The PDK used here is IHP SG13G2 with a modified .lib file: the timing, capacitance and power values were changed, while the .lef, .gds and wire RC files are unchanged. All results below are for the modified .lib, and differ from what the original PDK gives.

`config.mk`:
```
export PLATFORM = ihp-sg13g2
export DESIGN_NAME = pc_gen
export DESIGN_NICKNAME = d
export VERILOG_FILES = /design/src/rtl/pc_gen_pkg.sv /design/src/rtl/pc_redir_arb.sv /design/src/rtl/pc_gen.sv
export SDC_FILE = /design/constraint.sdc
export NUM_CORES = 1
export LEC_CHECK = 0
export ABC_AREA = 1
export BUFFER_PORTS_ARGS = -buffer_cell sg13g2_buf_2
export CORE_ASPECT_RATIO = 0.75
export CORE_MARGIN = 20
export CORE_UTILIZATION = 52
export DETAILED_ROUTE_END_ITERATION = 8
export GPL_TIMING_DRIVEN = 0
export LIB_FILES = /design/modified/sg13g2_stdcell_typ_1p20V_25C.lib
export PLACE_DENSITY = 0.82
export SYNTH_ARGS = -nofsm -noshare
export SYNTH_HDL_FRONTEND = slang
export SYNTH_SLANG_ARGS = --single-unit
export TNS_END_PERCENT = 30
```
`constraint.sdc`:
```
create_clock -name clk_i -period 3 [get_ports clk_i]
set_input_delay 0.6 -clock clk_i [delete_from_list [all_inputs] [get_ports clk_i]]
set_output_delay 0.6 -clock clk_i [all_outputs]
set_load 0.1 [all_outputs]
```
`src/rtl/pc_gen_pkg.sv`:
```
// Shared fetch-PC definitions: state encoding,
// default boot address and target alignment helper.
package pc_gen_pkg;

    typedef enum logic [1:0] {
        ST_BOOT = 2'd0,
        ST_RUN  = 2'd1,
        ST_HALT = 2'd2
    } state_e;

    localparam logic [31:0] START_ADDR_DEF = 32'h0000_0000;

    // With compressed support only bit 0 must be clear,
    // otherwise targets must be word aligned.
    function automatic logic is_misaligned(
        input logic [1:0] lsb,
        input logic       c_ext
    );
        return c_ext ? lsb[0] : (lsb != 2'b00);
    endfunction

endpackage

```
`src/rtl/pc_redir_arb.sv`:
```
// Fixed-priority redirect picker; channel 0 wins.
// Purely combinational.
module pc_redir_arb #(
    parameter int unsigned N     = 3,
    parameter int unsigned W     = 32,
    parameter int unsigned IDX_W = (N > 1) ? $clog2(N) : 1
) (
    input  logic [N-1:0]     valid_i,
    input  logic [N*W-1:0]   pc_i,
    output logic             hit_o,
    output logic [IDX_W-1:0] idx_o,
    output logic [W-1:0]     tgt_o
);

    // Scan from the lowest priority up so the
    // lowest set index is the last one written.
    always_comb begin
        hit_o = 1'b0;
        idx_o = '0;
        tgt_o = '0;
        for (int k = N - 1; k >= 0; k--) begin
            if (valid_i[k]) begin
                hit_o = 1'b1;
                idx_o = IDX_W'(k);
                tgt_o = pc_i[k*W +: W];
            end
        end
    end

endmodule

```
`src/rtl/pc_gen.sv`:
```
// Next-PC generator: boot/run/halt FSM, prioritised
// redirects, misalign reporting and fetch counter.
module pc_gen
    import pc_gen_pkg::*;
#(
    parameter int unsigned ADDR_W = 32,
    parameter logic [ADDR_W-1:0] START_ADDR =
        ADDR_W'(START_ADDR_DEF),
    parameter int unsigned N_REDIR = 3,
    parameter int unsigned C_EXT   = 0,
    parameter int unsigned STEP    = 4,
    parameter int unsigned CNT_W   = 32
) (
    input  logic                      clk_i,
    input  logic                      rst_i,
    input  logic                      stall_i,
    input  logic                      halt_i,
    input  logic [N_REDIR-1:0]        redir_valid_i,
    input  logic [N_REDIR*ADDR_W-1:0] redir_pc_i,
    input  logic                      req_ready_i,
    output logic                      req_valid_o,
    output logic [ADDR_W-1:0]         pc_o,
    output logic                      flush_o,
    output logic                      misalign_o,
    output logic [ADDR_W-1:0]         badaddr_o,
    output logic [CNT_W-1:0]          fetch_cnt_o
);

    localparam logic C_EXT_EN = (C_EXT != 0);

    state_e              state_q, state_d;
    logic [ADDR_W-1:0]   pc_q, pc_d;
    logic [CNT_W-1:0]    cnt_q, cnt_d;
    logic                flush_q, flush_d;
    logic                mis_q, mis_d;
    logic [ADDR_W-1:0]   bad_q, bad_d;

    logic                redir_hit;
    logic [ADDR_W-1:0]   redir_tgt;
    logic                tgt_bad;

    pc_redir_arb #(
        .N (N_REDIR),
        .W (ADDR_W)
    ) u_arb (
        .valid_i (redir_valid_i),
        .pc_i    (redir_pc_i),
        .hit_o   (redir_hit),
        .idx_o   (),
        .tgt_o   (redir_tgt)
    );

    assign tgt_bad = is_misaligned(redir_tgt[1:0], C_EXT_EN);

    // Request is offered only while running and not stalled.
    assign req_valid_o = (state_q == ST_RUN) && !stall_i;

    // Next-state: redirect beats halt beats stall beats advance.
    always_comb begin
        state_d = state_q;
        pc_d    = pc_q;
        cnt_d   = cnt_q;
        flush_d = 1'b0;
        mis_d   = 1'b0;
        bad_d   = bad_q;
        if (redir_hit) begin
            if (tgt_bad) begin
                mis_d = 1'b1;
                bad_d = redir_tgt;
            end else begin
                pc_d    = redir_tgt;
                flush_d = 1'b1;
                state_d = ST_RUN;
            end
        end else begin
            unique case (state_q)
                ST_BOOT: state_d = ST_RUN;
                ST_RUN: begin
                    if (halt_i) begin
                        state_d = ST_HALT;
                    end else if (req_valid_o && req_ready_i) begin
                        pc_d  = pc_q + ADDR_W'(STEP);
                        cnt_d = cnt_q + CNT_W'(1);
                    end
                end
                ST_HALT: state_d = ST_HALT;
                default: state_d = ST_BOOT;
            endcase
        end
    end

    // State registers with synchronous reset.
    always_ff @(posedge clk_i) begin
        if (rst_i) begin
            state_q <= ST_BOOT;
            pc_q    <= START_ADDR;
            cnt_q   <= '0;
            flush_q <= 1'b0;
            mis_q   <= 1'b0;
            bad_q   <= '0;
        end else begin
            state_q <= state_d;
            pc_q    <= pc_d;
            cnt_q   <= cnt_d;
            flush_q <= flush_d;
            mis_q   <= mis_d;
            bad_q   <= bad_d;
        end
    end

    assign pc_o        = pc_q;
    assign flush_o     = flush_q;
    assign misalign_o  = mis_q;
    assign badaddr_o   = bad_q;
    assign fetch_cnt_o = cnt_q;

endmodule

```
`ihp-sg13g2_excerpts/config.mk`:
```
# Some lines of ihp-sg13g2/config.mk
# The design's config.mk overrides what is set with ?=.
export DONT_USE_CELLS += \
sg13g2_lgcp_1 \
sg13g2_sighold \
sg13g2_slgcp_1 \
sg13g2_dfrbp_2
export CORE_MARGIN ?= 17.5
export PLACE_DENSITY ?= 0.65
export MIN_ROUTING_LAYER    ?= Metal2
export MAX_ROUTING_LAYER    ?= Metal5
```
`ihp-sg13g2_excerpts/tech.lef`:
```
# Some lines of ihp-sg13g2/lef/sg13g2_tech.lef
LAYER Metal1
  TYPE ROUTING ;
  DIRECTION HORIZONTAL ;
  PITCH 0.42 ;
  WIDTH 0.16 ;
END Metal1
LAYER Metal2
  TYPE ROUTING ;
  DIRECTION VERTICAL ;
  PITCH 0.48 ;
  WIDTH 0.20 ;
END Metal2
LAYER Metal3
  TYPE ROUTING ;
  DIRECTION HORIZONTAL ;
  PITCH 0.42 ;
  WIDTH 0.20 ;
END Metal3
LAYER Metal4
  TYPE ROUTING ;
  DIRECTION VERTICAL ;
  PITCH 0.48 ;
  WIDTH 0.20 ;
END Metal4
LAYER Metal5
  TYPE ROUTING ;
  DIRECTION HORIZONTAL ;
  PITCH 0.42 ;
  WIDTH 0.20 ;
END Metal5
# Some lines of ihp-sg13g2/lef/sg13g2_stdcell.lef
SITE CoreSite
  CLASS CORE ;
  SIZE 0.48 BY 3.78 ;
END CoreSite
```
`ihp-sg13g2_excerpts/setRC.tcl`:
```
# Some lines of ihp-sg13g2/setRC.tcl
# Resistance in kohm and capacitance in pF, per um of wire. Final timing uses extracted values instead.
set_layer_rc -layer Metal2 -resistance 2.53519E-03 -capacitance 1.69121E-04
set_layer_rc -layer Metal3 -resistance 1.54329E-03 -capacitance 1.82832E-04
set_layer_rc -layer Metal4 -resistance 6.31424E-04 -capacitance 1.66454E-04
set_layer_rc -layer Metal5 -resistance 6.84051E-04 -capacitance 8.57431E-05
set_wire_rc -signal -resistance 2.07259E-03 -capacitance 1.73072E-04
set_wire_rc -clock -resistance 2.48603E-03 -capacitance 1.44812E-04
```
`ihp-sg13g2_excerpts/modified/cells.lib`:
```
/* modified .lib (not the original values) */
/* Excerpt of the modified library that the flow read. It holds, for a selection of cell families,
   the type with the most instances after synthesis of the first run. Some cells of the worst setup
   path after layout of the first run are included. Some of that path's arcs have their delay table,
   with only the index points near the path's slews and loads. The other tables are samples, cut to
   their first index points. Other cells, attributes and tables are omitted. */
/* /design/modified/sg13g2_stdcell_typ_1p20V_25C.lib (modified) */
library (sg13g2_stdcell_typ_1p20V_25C) {
  delay_model : table_lookup;
  capacitive_load_unit (1,pf);
  leakage_power_unit : "1pW";
  time_unit : "1ns";
  voltage_unit : "1V";
  nom_voltage : 1.2;
  power_lut_template (POWER_7x7ds1) {
    variable_1 : input_transition_time;
    variable_2 : total_output_net_capacitance;
  }
  lu_table_template (TIMING_DELAY_7x7ds1) {
    variable_1 : input_net_transition;
    variable_2 : total_output_net_capacitance;
  }
  power_lut_template (passive_POWER_7x1ds1) {
    variable_1 : input_transition_time;
  }
  cell (sg13g2_a21oi_1) {
    area : 9.072;
    pin (Y) {
      direction : "output";
      function : "!((A1*A2)+B1)";
      max_capacitance : 0.3;
      timing () {
        related_pin : "A1";
        timing_sense : negative_unate;
        timing_type : combinational;
        cell_rise (TIMING_DELAY_7x7ds1) {
          index_1 ("0.0186, 0.0966");
          index_2 ("0.001, 0.0234");
          values ( \
            "0.0351826, 0.134027", \
            "0.0544859, 0.158371" \
          );
        }
      }
    }
    pin (A1) {
      direction : "input";
      capacitance : 0.00244128;
    }
    pin (A2) {
      direction : "input";
      capacitance : 0.00247009;
    }
    pin (B1) {
      direction : "input";
      capacitance : 0.00233141;
    }
  }
  cell (sg13g2_a22oi_1) {
    area : 10.8486;
    cell_leakage_power : 195.8;
    pin (Y) {
      direction : "output";
      function : "!((A1*A2)+(B1*B2))";
      max_capacitance : 0.3;
    }
    pin (A1) {
      direction : "input";
      capacitance : 0.00251392;
    }
    pin (A2) {
      direction : "input";
      capacitance : 0.00250751;
    }
    pin (B1) {
      direction : "input";
      capacitance : 0.00246067;
    }
    pin (B2) {
      direction : "input";
      capacitance : 0.00244247;
    }
  }
  cell (sg13g2_and3_1) {
    area : 12.7008;
    cell_leakage_power : 124.663;
    pin (X) {
      direction : "output";
      function : "(A*B*C)";
      max_capacitance : 0.3;
      timing () {
        related_pin : "A";
        timing_sense : positive_unate;
        timing_type : combinational;
        cell_rise (TIMING_DELAY_7x7ds1) {
          index_1 ("0.0186, 0.0966");
          index_2 ("0.001, 0.0234");
          values ( \
            "0.105183, 0.193644", \
            "0.142389, 0.231447" \
          );
        }
      }
    }
    pin (A) {
      direction : "input";
      capacitance : 0.00192715;
    }
    pin (B) {
      direction : "input";
      capacitance : 0.00191095;
    }
    pin (C) {
      direction : "input";
      capacitance : 0.00191708;
    }
  }
  cell (sg13g2_buf_1) {
    area : 7.2576;
    cell_leakage_power : 86.0473;
    pin (X) {
      direction : "output";
      function : "A";
      max_capacitance : 0.3;
    }
    pin (A) {
      direction : "input";
      capacitance : 0.00233129;
    }
  }
  cell (sg13g2_buf_2) {
    area : 9.072;
    pin (X) {
      direction : "output";
      function : "A";
      max_capacitance : 0.6;
      timing () {
        related_pin : "A";
        timing_sense : positive_unate;
        timing_type : combinational;
        cell_rise (TIMING_DELAY_7x7ds1) {
          index_1 ("0.0186, 0.0966, 0.174, 0.3294");
          index_2 ("0.001, 0.0468, 0.078");
          values ( \
            "0.0476581, 0.107272, 0.144472", \
            "0.0794821, 0.140015, 0.177174", \
            "0.100073, 0.161865, 0.199081", \
            "0.129873, 0.195259, 0.23187" \
          );
        }
      }
    }
    pin (A) {
      direction : "input";
      capacitance : 0.00269784;
    }
  }
  cell (sg13g2_dfrbpq_1) {
    area : 48.9888;
    cell_leakage_power : 428.833;
    pin (Q) {
      direction : "output";
      function : "IQ";
      max_capacitance : 0.3;
      timing () {
        related_pin : "CLK";
        timing_sense : non_unate;
        timing_type : rising_edge;
        cell_rise (TIMING_DELAY_7x7ds1) {
          index_1 ("0.0186, 0.0966");
          index_2 ("0.0234, 0.039");
          values ( \
            "0.234849, 0.280764", \
            "0.275284, 0.321322" \
          );
        }
      }
    }
    pin (CLK) {
      direction : "input";
      capacitance : 0.00271429;
      internal_power () {
        rise_power (passive_POWER_7x1ds1) {
          index_1 ("0.0186, 0.0966, 0.174");
          values ( \
            "0.0165702, 0.0159907, 0.0160303" \
          );
        }
      }
    }
    pin (D) {
      direction : "input";
      capacitance : 0.00139123;
    }
    pin (RESET_B) {
      direction : "input";
      capacitance : 0.00498493;
    }
    ff (IQ,IQN) {
      clear : "RESET_B'";
      clocked_on : "CLK";
      next_state : "D";
    }
  }
  cell (sg13g2_inv_1) {
    area : 5.4432;
    cell_leakage_power : 46.6224;
    pin (Y) {
      direction : "output";
      function : "!(A)";
      max_capacitance : 0.3;
      timing () {
        related_pin : "A";
        timing_sense : negative_unate;
        timing_type : combinational;
        cell_rise (TIMING_DELAY_7x7ds1) {
          index_1 ("0.0186, 0.0966");
          index_2 ("0.001, 0.0234, 0.039");
          values ( \
            "0.0201534, 0.083199, 0.125574", \
            "0.0390367, 0.124831, 0.168895" \
          );
        }
      }
      internal_power () {
        related_pin : "A";
        rise_power (POWER_7x7ds1) {
          index_1 ("0.0186, 0.0966");
          index_2 ("0.001, 0.0234");
          values ( \
            "0.00150319, 0.001933", \
            "0.00150274, 0.00169374" \
          );
        }
      }
    }
    pin (A) {
      direction : "input";
      capacitance : 0.00266673;
    }
  }
  cell (sg13g2_nand2_1) {
    area : 7.2576;
    cell_leakage_power : 78.8082;
    pin (Y) {
      direction : "output";
      function : "!(A*B)";
      max_capacitance : 0.3;
    }
    pin (A) {
      direction : "input";
      capacitance : 0.00277049;
    }
    pin (B) {
      direction : "input";
      capacitance : 0.002859;
    }
  }
  cell (sg13g2_nand3_1) {
    area : 9.072;
    pin (Y) {
      direction : "output";
      function : "!(A*B*C)";
      max_capacitance : 0.3;
      timing () {
        related_pin : "C";
        timing_sense : negative_unate;
        timing_type : combinational;
        cell_fall (TIMING_DELAY_7x7ds1) {
          index_1 ("0.0966, 0.174");
          index_2 ("0.001, 0.0234");
          values ( \
            "0.1003, 0.270753", \
            "0.120866, 0.302721" \
          );
        }
      }
    }
    pin (A) {
      direction : "input";
      capacitance : 0.00276458;
    }
    pin (B) {
      direction : "input";
      capacitance : 0.00288911;
    }
    pin (C) {
      direction : "input";
      capacitance : 0.00286;
    }
  }
  cell (sg13g2_nor2_1) {
    area : 7.2576;
    cell_leakage_power : 61.3634;
    pin (Y) {
      direction : "output";
      function : "!(A+B)";
      max_capacitance : 0.3;
      internal_power () {
        related_pin : "B";
        rise_power (POWER_7x7ds1) {
          index_1 ("0.0186, 0.0966");
          index_2 ("0.001, 0.0234");
          values ( \
            "0.00322055, 0.00382292", \
            "0.00310027, 0.00345773" \
          );
        }
      }
    }
    pin (A) {
      direction : "input";
      capacitance : 0.00291905;
    }
    pin (B) {
      direction : "input";
      capacitance : 0.0028023;
    }
  }
  cell (sg13g2_nor3_2) {
    area : 16.3296;
    pin (Y) {
      direction : "output";
      function : "!(A+B+C)";
      max_capacitance : 0.6;
      timing () {
        related_pin : "C";
        timing_sense : negative_unate;
        timing_type : combinational;
        cell_rise (TIMING_DELAY_7x7ds1) {
          index_1 ("0.0186, 0.0966, 0.174");
          index_2 ("0.001, 0.0468");
          values ( \
            "0.0504647, 0.276343", \
            "0.0757849, 0.308295", \
            "0.0913323, 0.341658" \
          );
        }
      }
    }
    pin (A) {
      direction : "input";
      capacitance : 0.0055293;
    }
    pin (B) {
      direction : "input";
      capacitance : 0.00552173;
    }
    pin (C) {
      direction : "input";
      capacitance : 0.00534898;
    }
  }
  cell (sg13g2_o21ai_1) {
    area : 9.072;
    cell_leakage_power : 108.91;
    pin (Y) {
      direction : "output";
      function : "!((A1+A2)*B1)";
      max_capacitance : 0.3;
      timing () {
        related_pin : "A1";
        timing_sense : negative_unate;
        timing_type : combinational;
        cell_rise (TIMING_DELAY_7x7ds1) {
          index_1 ("0.0186, 0.0966, 0.174");
          index_2 ("0.001, 0.0234, 0.039");
          values ( \
            "0.0735256, 0.24599, 0.364082", \
            "0.104883, 0.281635, 0.400039", \
            "0.125272, 0.312142, 0.430979" \
          );
        }
      }
    }
    pin (A1) {
      direction : "input";
      capacitance : 0.00316926;
    }
    pin (A2) {
      direction : "input";
      capacitance : 0.00314016;
    }
    pin (B1) {
      direction : "input";
      capacitance : 0.00301705;
    }
  }
  cell (sg13g2_tiehi) {
    area : 7.2576;
    cell_leakage_power : 60.9694;
    pin (L_HI) {
      direction : "output";
      function : "1";
    }
  }
  cell (sg13g2_xnor2_1) {
    area : 14.5152;
    cell_leakage_power : 225.93;
    pin (Y) {
      direction : "output";
      function : "!(A^B)";
      max_capacitance : 0.3;
      timing () {
        related_pin : "A";
        timing_sense : non_unate;
        timing_type : combinational;
        cell_rise (TIMING_DELAY_7x7ds1) {
          index_1 ("0.0186, 0.0966");
          index_2 ("0.001, 0.0234, 0.039");
          values ( \
            "0.0489565, 0.167773, 0.248712", \
            "0.073744, 0.196725, 0.277991" \
          );
        }
      }
    }
    pin (A) {
      direction : "input";
      capacitance : 0.00432878;
    }
    pin (B) {
      direction : "input";
      capacitance : 0.003918;
    }
  }
}
```
# results with the modified .lib
After elaboration in Yosys (flattened, before gate mapping)
Index checks and enable logic that the tools add are counted.

Add/sub/neg operators: 2. Equal/unequal tests: 5. Multiplexer cells: 17. Bitwise operators: 2. Reductions and logical operators: 12.

Operator list (number): two-way mux 32 bit (8); adder 32 x 1 -> 32 bit (second input constant) (1); adder 32 x 3 -> 32 bit (second input constant) (1); AND reduction 4 bit (2); two-way mux 2 bit (3); case mux 2 bit (3 select lines) (1); nonzero test 2 bit (3); two-way mux 1 bit (5); AND reduction 2 bit (2); inequality test 3 bit (second input constant) (1); equality test 2 x 1 -> 1 bit (second input constant) (1); equality test 2 bit (second input constant) (1); logical AND 1 bit (2); logical NOT 2 bit (1); inequality test 2 x 1 -> 1 bit (second input constant) (1); inequality test 2 bit (second input constant) (1); NOT 1 bit (2); OR reduction 2 bit (1); logical NOT 1 bit (1).

Register bits after elaboration: 100. Input bits: 104. Output and inout port bits: 99. Word-level logic and storage cells: 44.

Logic depth before layout (Yosys ltp)
Gate-level depths: netlist of the first run.

Depth after elaboration: 7. Gate-level depth with buffers: 18. Mapped depth without buffers: 18.

By module
A second synthesis of the first run with hierarchy kept.

Cells, all modules: 764. Area total of the unflattened synthesis: 10600.9 um^2.

Modules (own cells, without submodules): pc_gen (instances 1, cells each 616, area each 9269.1 um^2); pc_redir_arb (instances 1, cells each 148, area each 1331.8 um^2).

Least setup slack after synthesis of the first run
Ideal clock, no wire load.

Path kind: reg-to-reg. Start: register pc_q[2], in the netlist pc_o[2]. End: register pc_q[31], in the netlist pc_o[31]. Setup time: 0.125 ns. Arrival time: 2.796 ns. Data required time: 2.875 ns. Setup slack: 0.080 ns. Cell stages (with the launch flop): 17. Buffers on the path: 0. Period minus slack after synthesis: 2.920 ns. Cell sequence: dfrbpq_1 > nand2_2 > nor3_2 > nand3_1 > nor3_2 > nand3_1 > nor3_2 > nand3_1 > nor3_2 > nand3_1 > nor3_2 > nand3_1 > nor3_2 > nand3_1 > a21oi_1 > inv_1 > a21oi_2.

Cells in the longest elaborated chain, start to end: 5.

RTL lines: start, declared (RTL line pc_gen.sv:32) `logic [ADDR_W-1:0] pc_q, pc_d;`; start signal, assigned (RTL line pc_gen.sv:103) `pc_q <= pc_d;`; adder 32 x 3 -> 32 bit (RTL line pc_gen.sv:82) `pc_d = pc_q + ADDR_W'(STEP);`; two-way mux 32 bit (RTL line pc_gen.sv:81) `end else if (req_valid_o && req_ready_i) begin`; two-way mux 32 bit (RTL line pc_gen.sv:79) `if (halt_i) begin`; two-way mux 32 bit (RTL line pc_gen.sv:76) `unique case (state_q)`; two-way mux 32 bit (RTL line pc_gen.sv:66) `if (redir_hit) begin`.

No other way between the ends. The select of a mux whose other input is x is not followed. A chain may end at the register's enable or synchronous reset.

Worst setup path in the final report of the first run
Start: register pc_q[2], in the netlist pc_o[2]. End: register pc_q[29], in the netlist pc_o[29].

The elaborated chain is that of the path after synthesis.

Use of the excerpt's cells after synthesis of the first run
Cells by type: nor2_1 (number 166, area of all instances 1204.8 um^2); dfrbpq_1 (number 100, area of all instances 4898.9 um^2); inv_1 (number 82, area of all instances 446.3 um^2); nand2_1 (number 52, area of all instances 377.4 um^2); buf_1 (number 41, area of all instances 297.6 um^2); o21ai_1 (number 35, area of all instances 317.5 um^2); a22oi_1 (number 33, area of all instances 358.0 um^2); a21oi_1 (number 28, area of all instances 254.0 um^2); nand3_1 (number 12, area of all instances 108.9 um^2); nor3_2 (number 8, area of all instances 130.6 um^2); xnor2_1 (number 1, area of all instances 14.5 um^2); and3_1 (number 1, area of all instances 12.7 um^2); tiehi (number 1, area of all instances 7.3 um^2); other types (10) (number 173, area of all instances 1642.0 um^2); all cells (number 733, area of all instances 10070.5 um^2).

Cell delays on the worst setup path of the routed design of the first run
With extracted wires. A load is pins plus wire; the timer also models wire resistance, so a delay can differ from the table's value at that load.

Path kind: reg-to-reg. Clock arrival at the launching flip-flop: 0.2455 ns.

Arcs: dfrbpq_1 (pins CLK -> Q, edges rise -> rise, wire delay to the input 0.0000 ns, input transition 0.0238 ns, load 0.0257 pF, arc delay 0.2442 ns); nand2_2 (pins A -> Y, edges rise -> fall, wire delay to the input 0.0001 ns, input transition 0.1168 ns, load 0.0190 pF, arc delay 0.1232 ns); nor3_2 (pins B -> Y, edges fall -> rise, wire delay to the input 0.0002 ns, input transition 0.0977 ns, load 0.0226 pF, arc delay 0.2048 ns); nand3_1 (pins A -> Y, edges rise -> fall, wire delay to the input 0.0004 ns, input transition 0.1892 ns, load 0.0026 pF, arc delay 0.1211 ns); buf_1 (pins A -> X, edges fall -> fall, wire delay to the input 0.0000 ns, input transition 0.0915 ns, load 0.0105 pF, arc delay 0.0912 ns); nor3_2 (pins C -> Y, edges fall -> rise, wire delay to the input 0.0001 ns, input transition 0.0363 ns, load 0.0153 pF, arc delay 0.1273 ns); nand3_1 (pins C -> Y, edges rise -> fall, wire delay to the input 0.0001 ns, input transition 0.1393 ns, load 0.0122 pF, arc delay 0.2003 ns); nor3_2 (pins C -> Y, edges fall -> rise, wire delay to the input 0.0001 ns, input transition 0.1534 ns, load 0.0188 pF, arc delay 0.1824 ns); nand3_1 (pins A -> Y, edges rise -> fall, wire delay to the input 0.0002 ns, input transition 0.1756 ns, load 0.0037 pF, arc delay 0.1283 ns); buf_2 (pins A -> X, edges fall -> fall, wire delay to the input 0.0000 ns, input transition 0.0969 ns, load 0.0170 pF, arc delay 0.1013 ns); nor3_2 (pins C -> Y, edges fall -> rise, wire delay to the input 0.0003 ns, input transition 0.0338 ns, load 0.0217 pF, arc delay 0.1578 ns); nand3_1 (pins A -> Y, edges rise -> fall, wire delay to the input 0.0003 ns, input transition 0.1832 ns, load 0.0028 pF, arc delay 0.1220 ns); buf_1 (pins A -> X, edges fall -> fall, wire delay to the input 0.0000 ns, input transition 0.0925 ns, load 0.0118 pF, arc delay 0.0942 ns); nor3_2 (pins C -> Y, edges fall -> rise, wire delay to the input 0.0002 ns, input transition 0.0395 ns, load 0.0177 pF, arc delay 0.1403 ns); nand3_1 (pins C -> Y, edges rise -> fall, wire delay to the input 0.0002 ns, input transition 0.1551 ns, load 0.0051 pF, arc delay 0.1487 ns); buf_2 (pins A -> X, edges fall -> fall, wire delay to the input 0.0000 ns, input transition 0.0901 ns, load 0.0149 pF, arc delay 0.0963 ns); nor3_2 (pins B -> Y, edges fall -> rise, wire delay to the input 0.0002 ns, input transition 0.0311 ns, load 0.0087 pF, arc delay 0.1125 ns); buf_2 (pins A -> X, edges rise -> rise, wire delay to the input 0.0001 ns, input transition 0.0997 ns, load 0.0161 pF, arc delay 0.1002 ns); nor2_1 (pins B -> Y, edges rise -> fall, wire delay to the input 0.0002 ns, input transition 0.0386 ns, load 0.0035 pF, arc delay 0.0370 ns); inv_1 (pins A -> Y, edges fall -> rise, wire delay to the input 0.0000 ns, input transition 0.0414 ns, load 0.0048 pF, arc delay 0.0375 ns); nand3_1 (pins A -> Y, edges rise -> fall, wire delay to the input 0.0000 ns, input transition 0.0304 ns, load 0.0058 pF, arc delay 0.0938 ns); a21oi_1 (pins A1 -> Y, edges fall -> rise, wire delay to the input 0.0001 ns, input transition 0.0890 ns, load 0.0033 pF, arc delay 0.0634 ns).

Arrival time: 2.9763 ns. Data required time: 3.1272 ns. Setup slack: 0.1508 ns.

# results with the modified .lib
==> metrics.txt, run 1 <==
pin count of the biggest net entering global routing 17; max-fanout violation count 1; hold depth 2; maximum clock rate between 300 and 400 MHz; Hold Vio Cnt, Final 0; crit-path cells nand2_2, nor3_2, nand3_1, buf_1, nor3_2, nand3_1, nor3_2, nand3_1, buf_2, nor3_2, nand3_1, buf_1, nor3_2, nand3_1, buf_2, nor3_2, buf_2, nor2_1, inv_1, nand3_1, a21oi_1; CTS Buffer Depth 2; CTS Root Cell buf_8; main flop type after synthesis dfrbpq_1; Starting Density between 50% and 60%; max-slew violation count 0; Rows 31; Reg2Reg Launch Point pc_o[2]; headroom to the max-slew limit between 90% and 100%; clock power share 26.4%; Worst Reg-to-Reg Cells 21; Critical R2R Capture pc_o[29]; WL final ~29000 µm; vias in the first global route roughly 6000; first-pass GRT wire length 42000 µm; Post-Syn Area a little over 10000 µm²; global route overflow 0; worst skew pair latency roughly 0.25 ns; Area Overhead vs Synth 39.1%; Max stage delay on crit path approximately 0.24 ns; Die H between 150 and 200 µm; CTS clock-pin slew for the worst setup and hold paths around 0.030 ns; synthesized area per cell 13.7 µm²; Die Area between 30000 and 40000 µm²; Post-Layout Inst Area 14000 µm²; max cap viols 0; core area approximately 19000 µm²; Cells after DPL about 1100; failing checks fanout limit; gpl congestion roughly 0.54; r2r setup slk about 0.15 ns; htree depth 4; Overall Global Routing Usage between 10% and 20%; WP data required between 3 and 4 ns; final period utilization between 90% and 100%; Area contributors post-synth dfrbpq_1 (49%), nor3_1 (13%), nor2_1 (12%), inv_1 (4.4%), nand2_1 (3.7%); Total Power ~4800 µW; crit path capture pc_o[29]; pwr/cell area 340 nW/µm²; CTS Sinks 100; sequential-to-total area share from yosys stat slightly below 50%; ANT cells 0; CP Class flip-flop to flip-flop; CP max-delay cell dfrbpq_1; final setup skew 0.00835 ns; Distinct cells, synth 23; Post-Layout Cell Count roughly 1100; outcome finished, violations left; # IOs 203; Routed Antenna Nets 0; number of tapcells 0; P_int just under 4000 µW; antenna violations before repair 0; wire per inst ~26 µm; drt first pass iters 5; Nets between 1000 and 1500; WP depth 21; Cell Area, Placed roughly 13000 µm²; fin crit period 2.85 ns; post-synthesis cell count between 700 and 800; DP HPWL ~23000 µm; Num CTS Buffers 17; top-area cell type share of the netlist area around 50%; #FFs+latches synth 100; Buf+Inv Stages, Crit Path 6; CP Launch Type flip-flop; top-count cell post-synth nor2_1; Seq pwr share 60.5%; hold crit path type flip-flop to flip-flop; hold_buf cts 0; Net Switching about 900 µW; Via density 5.52; CTS tree done; port buffer count 200; Comb power frac 13.1%; Critical Path End Type flip-flop; worst slew pin tran roughly 0.25 ns; Post-route DRC 0; Sw Ratio a little under a fifth; # setup viols final 0; Peak VDD IR 9.37 mV; drt first-iter violations around 300; commonest cells in the netlist nor2_1 (166), nor3_1 (140), dfrbpq_1 (100); Leak about 0.36 µW; dominant cell type by area after synthesis dfrbpq_1; share of layout cells above drive strength 1 23.2%; CP startpoint pc_o[2]; Die W between 200 and 250 µm; Crit Path Max Fanout 5; worst path arrival time ~3 ns; CP delay by family, top simple AND/OR/NAND/NOR gates; DR vias 6198; Yosys Warn Count 1
[final cells by class]
cell class / instances / area, µm²
fill: 889 / 4770
clock buffer: 29 / 858
buffer: 42 / 323
timing repair buffer: 262 / 2280
sequential: 100 / 4900
multi-input combinational: 508 / 4490
tie: 100 / 726
inverter: 82 / 446
[metal layers]
metal	part of all wire, %	wire length (µm)	global-route usage (%)	up-vias
Metal1	-	-	-	3193
Metal2	50	14300	27.3	2802
Metal5	0	0	0	-
Metal3	47	13400	19.6	203
Metal4	3.6	1040	0.150	0
[cell usage in the layout, fill, tap and decap left out, drive strengths merged]
master	Yosys	final
tiehi	1	100
inv	82	82
nor4	10	10
nand2b	1	1
dfrbpq	100	100
a21oi	29	29
a22oi	33	33
a221oi	4	4
nor2	166	166
buf	42	333
nand4	3	3
nand3	12	12
o21ai	35	35
and3	1	1
nor3	148	148
nor2b	10	10
nand2	54	54
nand3b	1	1
xnor2	1	1
[power by group through the flow]
stage,logic (µW),clock network [µW],registers (µW)
6_report,625,1260,2890
2_1_floorplan,185,0,3150
5_1_grt,662,1320,2890
3_3_place_gp,591,0,2900
4_1_cts,618,1270,2880
3_5_place_dp,615,0,2900
[worst min-delay path by stage]
| stage | start | end | slack (ns) |
|---|---|---|---|
| 4_1_cts | pc_o[0] | pc_o[0] | 0.29 |
| 3_3_place_gp | pc_o[1] | pc_o[1] | 0.28 |
| 5_1_grt | pc_o[0] | pc_o[0] | 0.31 |
| 6_report | pc_o[1] | pc_o[1] | 0.29 |
| 2_1_floorplan | state_q[1] | state_q[1] | 0.30 |
| 3_5_place_dp | pc_o[1] | pc_o[1] | 0.28 |
[registers in the layout, indices dropped and copies added (netlist names)]
register     flops
misalign_o       1
badaddr_o       32
state_q          2
flush_o          1
fetch_cnt_o     32
pc_o            32
[worst min-delay path: stages, from the launching register on]
cell and delay (ns):
dfrbpq_1 0.18, inv_1 0.03, nor3_1 0.04
[metrics by stage]
step	util, %	hold slack (ns)	TNS [ns]	worst slack (ns)
2_1_floorplan	-	0.301	0	0.0798
3_3_place_gp	67.1	0.279	-3.12	-0.425
3_5_place_dp	68.6	0.282	-4.49	-0.524
4_1_cts	73.6	0.294	0	0.00357
5_1_grt	74.6	0.306	-0.0180	-0.0112
6_report	74.6	0.291	0	0.151
[cells by family (layout without fill, tap and decap cells)]
family,after synthesis,in the layout,share of synthesized area (%)
compound gates,101,101,9.95
xor+xnor,1,1,0.144
buf+inv,124,415,7.62
flops,100,100,48.6
simple gates,406,406,33.6
other cells,1,100,0.0721
[what timing repair did]
action | in CTS | in global routing
resized for setup | 5 | 7
setup buffers | 4 | 19
pin swaps | 6 | 11
setup endpoints to repair | 10 | 20
Note: power is estimated with default switching activity, not from simulation.
==> run 2, diff against run 1 <==
--- a/config.mk
+++ b/config.mk
@@ -9,12 +9,13 @@
 export BUFFER_PORTS_ARGS = -buffer_cell sg13g2_buf_2
 export CORE_ASPECT_RATIO = 0.75
 export CORE_MARGIN = 20
-export CORE_UTILIZATION = 52
+export CORE_UTILIZATION = 53
 export DETAILED_ROUTE_END_ITERATION = 8
 export GPL_TIMING_DRIVEN = 0
 export LIB_FILES = /design/modified/sg13g2_stdcell_typ_1p20V_25C.lib
-export PLACE_DENSITY = 0.82
+export PLACE_DENSITY = 0.83
 export SYNTH_ARGS = -nofsm -noshare
 export SYNTH_HDL_FRONTEND = slang
+export SYNTH_HIERARCHICAL = 1
 export SYNTH_SLANG_ARGS = --single-unit
 export TNS_END_PERCENT = 30
# results with the modified .lib
==> metrics.txt, run 2 <==
outcome finished, violations left (unchanged); failing checks fanout limit (unchanged); Post-Layout Cell Count 1158 (was 1123); first-pass GRT wire length 44100 µm (was 42000 µm); Overall Global Routing Usage 11.8% (was 11.6%); hold crit path type flip-flop to flip-flop (unchanged); drt first-iter violations 268 (was 304); Post-Syn Area 10600 µm² (was 10100 µm²); wire per inst 25.4 µm (was 25.5 µm); pin count of the biggest net entering global routing 17 (unchanged); CP Launch Type flip-flop (unchanged); CTS tree done (unchanged); Routed Antenna Nets 0 (unchanged); headroom to the max-slew limit 89.2% (was 90.2%); Metal4 Use GR 0.0543% (was 0.150%); Crit Path Max Fanout 5 (unchanged); drt first pass iters 4 (was 5); Starting Density 55.6% (was 53.6%); Nets 1252 (was 1217); worst slew pin tran 0.270 ns (was 0.245 ns); # setup viols final 0 (unchanged); Reg2Reg Launch Point pc_o[3] (was pc_o[2]); pwr/cell area 328 nW/µm² (was 340 nW/µm²); # IOs 203 (unchanged); DP HPWL 24400 µm (was 23100 µm); final setup skew 0.00440 ns (was 0.00835 ns); r2r setup slk 0.13 ns (was 0.15 ns); ANT cells 0 (unchanged); Yosys Warn Count 4 (was 1); commonest non-fill, non-tap cell in the layout buf_2 (unchanged); Via density 5.38 (was 5.52); Num CTS Buffers 17 (unchanged); Leak 0.355 µW (about the same); htree depth 4 (unchanged); synthesized area per cell 13.9 µm² (was 13.7 µm²); core area 19100 µm² (was 18800 µm²); Metal2 Use GR 26.3% (was 27.3%); WL final 29500 µm (was 28700 µm); RSZ-0062 raised after global routing yes; Area Overhead vs Synth 37.4% (was 39.1%); global route overflow 0 (unchanged); Die W 203 µm (was 201 µm); Total Power 4770 µW (about the same); most frequent cells in the layout buf_2 (219), inv_1 (102), dfrbpq_1 (100), tiehi (100), a21oi_1 (99) (was buf_2 (220), nor2_1 (166), nor3_1 (137)); hold depth 2 (unchanged); Cells after DPL 1105 (was 1071); most used routing layer in global routing Metal2 (unchanged); maximum clock rate 348 MHz (was 351 MHz); post-synthesis cell count 763 (was 733); Metal3 GRT Util 21.2% (was 19.6%); Worst Reg-to-Reg Cells 17 (was 21); CTS Sinks 100 (unchanged); fin crit period 2.87 ns (was 2.85 ns); Peak VDD IR 5.63 mV (was 9.37 mV); Critical Path End Type flip-flop (unchanged); max-slew violation count 0 (unchanged); Hold Vio Cnt, Final 0 (unchanged); CTS clock-pin slew for the worst setup and hold paths 0.02 ns (was 0.03 ns); WHS Endpoint pc_o[0] (was pc_o[1]); max-fanout violation count 1 (unchanged); DR vias 6235 (was 6198); port buffer count 200 (unchanged); max cap viols 0 (unchanged); Hold Crit Start pc_o[0] (was pc_o[1]); Critical R2R Capture pc_o[31] (was pc_o[29]); Post-route DRC 0 (unchanged); final period utilization 95.8% (was 95.0%); antenna violations before repair 0 (unchanged); Rows 31 (unchanged); worst skew pair latency 0.25 ns (about the same); gpl congestion 0.620 (was 0.543); WP data required 3.12 ns (was 3.13 ns); CTS Root Cell buf_8 (unchanged); CTS Buffer Depth 2 (unchanged); Die H 162 µm (was 161 µm); number of tapcells 0 (unchanged); Die Area 33000 µm² (was 32200 µm²); worst path arrival time 2.99 ns (was 2.98 ns); share of layout cells above drive strength 1 23.7% (was 23.2%); vias in the first global route 6401 (was 6064); CP Class flip-flop to flip-flop (unchanged)
==> run 2: changes by cell type in the layout (fill, tap and decap cells not counted), moves of 6 or more <==
cell,previous run,this run
nor3_1,137,53
nor2_1,166,90
a21oi_1,28,99
nor2b_1,9,66
nand3_1,12,48
o21ai_1,35,6
inv_1,82,102
a221oi_1,4,21
a22oi_1,33,18
xnor2_1,1,10
nand2_1,50,57
nand4_1,3,9
==> run 2: final cells by class <==
| cell class | count | area (µm²) |
|---|---|---|
| flip-flops and latches | 100 | 4900 |
| multi-input cells | 516 | 4790 |
| fillers | 891 | 4510 |
| repair buffers | 267 | 2330 |
| clock buffers | 29 | 858 |
| tie cells | 100 | 726 |
| inverters | 105 | 581 |
| plain buffers | 41 | 379 |
==> run 2: power by group <==
group	switching [µW]	total (µW)	internal, µW
Sequential	36.4	2890	2850
Clock	402	1250	845
Combinational	459	636	176
==> run 2: per-layer routing <==
| metal | vias to the layer above | wire length [µm] |
|---|---|---|
| Metal5 | - | 98 |
| Metal1 | 3296 | - |
| Metal4 | 8 | 827 |
| Metal3 | 171 | 14500 |
| Metal2 | 2760 | 14000 |
==> run 2: repair_timing <==
action | in CTS | in global routing
resized for setup | 4 | 9
hold endpoints to repair | 0 | 0
cloned | 0 | 0
hold buffers | 0 | 0
setup buffers | 12 | 14
setup endpoints to repair | 5 | 13
pin swaps | 2 | 11
==> run 2: worst max-delay path, cell delays in order (launching register included) <==
cell      delay, ns
dfrbpq_1       0.22
nand2_2        0.11
nor3_2         0.15
nand4_1        0.22
nor3_2         0.21
nand4_1        0.26
nor3_2         0.22
nand3_1        0.15
buf_2          0.09
nor3_2         0.12
nand3_1        0.18
nor3_2         0.14
nand3_1        0.20
nor3_2         0.20
nand3_1        0.12
a21oi_1        0.07
inv_1          0.04
a21oi_2        0.04
==> run 2: worst max-delay path by stage <==
stage	startpoint	to	slack, ns	cells after the start
6_report	pc_o[3]	pc_o[31]	0.13	17
5_1_grt	redir_valid_i[2]	fetch_cnt_o[29]	-0.07	26
4_1_cts	redir_valid_i[2]	fetch_cnt_o[28]	0.03	25
3_5_place_dp	redir_valid_i[0]	fetch_cnt_o[29]	-0.58	24
3_3_place_gp	redir_valid_i[0]	fetch_cnt_o[29]	-0.40	23
2_1_floorplan	redir_valid_i[0]	fetch_cnt_o[28]	0.01	22
==> run 2: per-stage QoR <==
step / hold WS, ns / utilization [%] / setup WS, ns / TNS (ns) / instance area [µm²]
final: 0.293 / 76.3 / 0.126 / 0 / 14600
after global placement: 0.280 / 69.0 / -0.402 / -1.92 / 13200
after CTS: 0.291 / 75.6 / 0.0292 / 0 / 14400
after global routing: 0.310 / 76.3 / -0.0709 / -0.284 / 14600
after detailed placement: 0.283 / 70.6 / -0.580 / -3.22 / 13500
after floorplan: 0.319 / - / 0.0136 / 0 / 11300
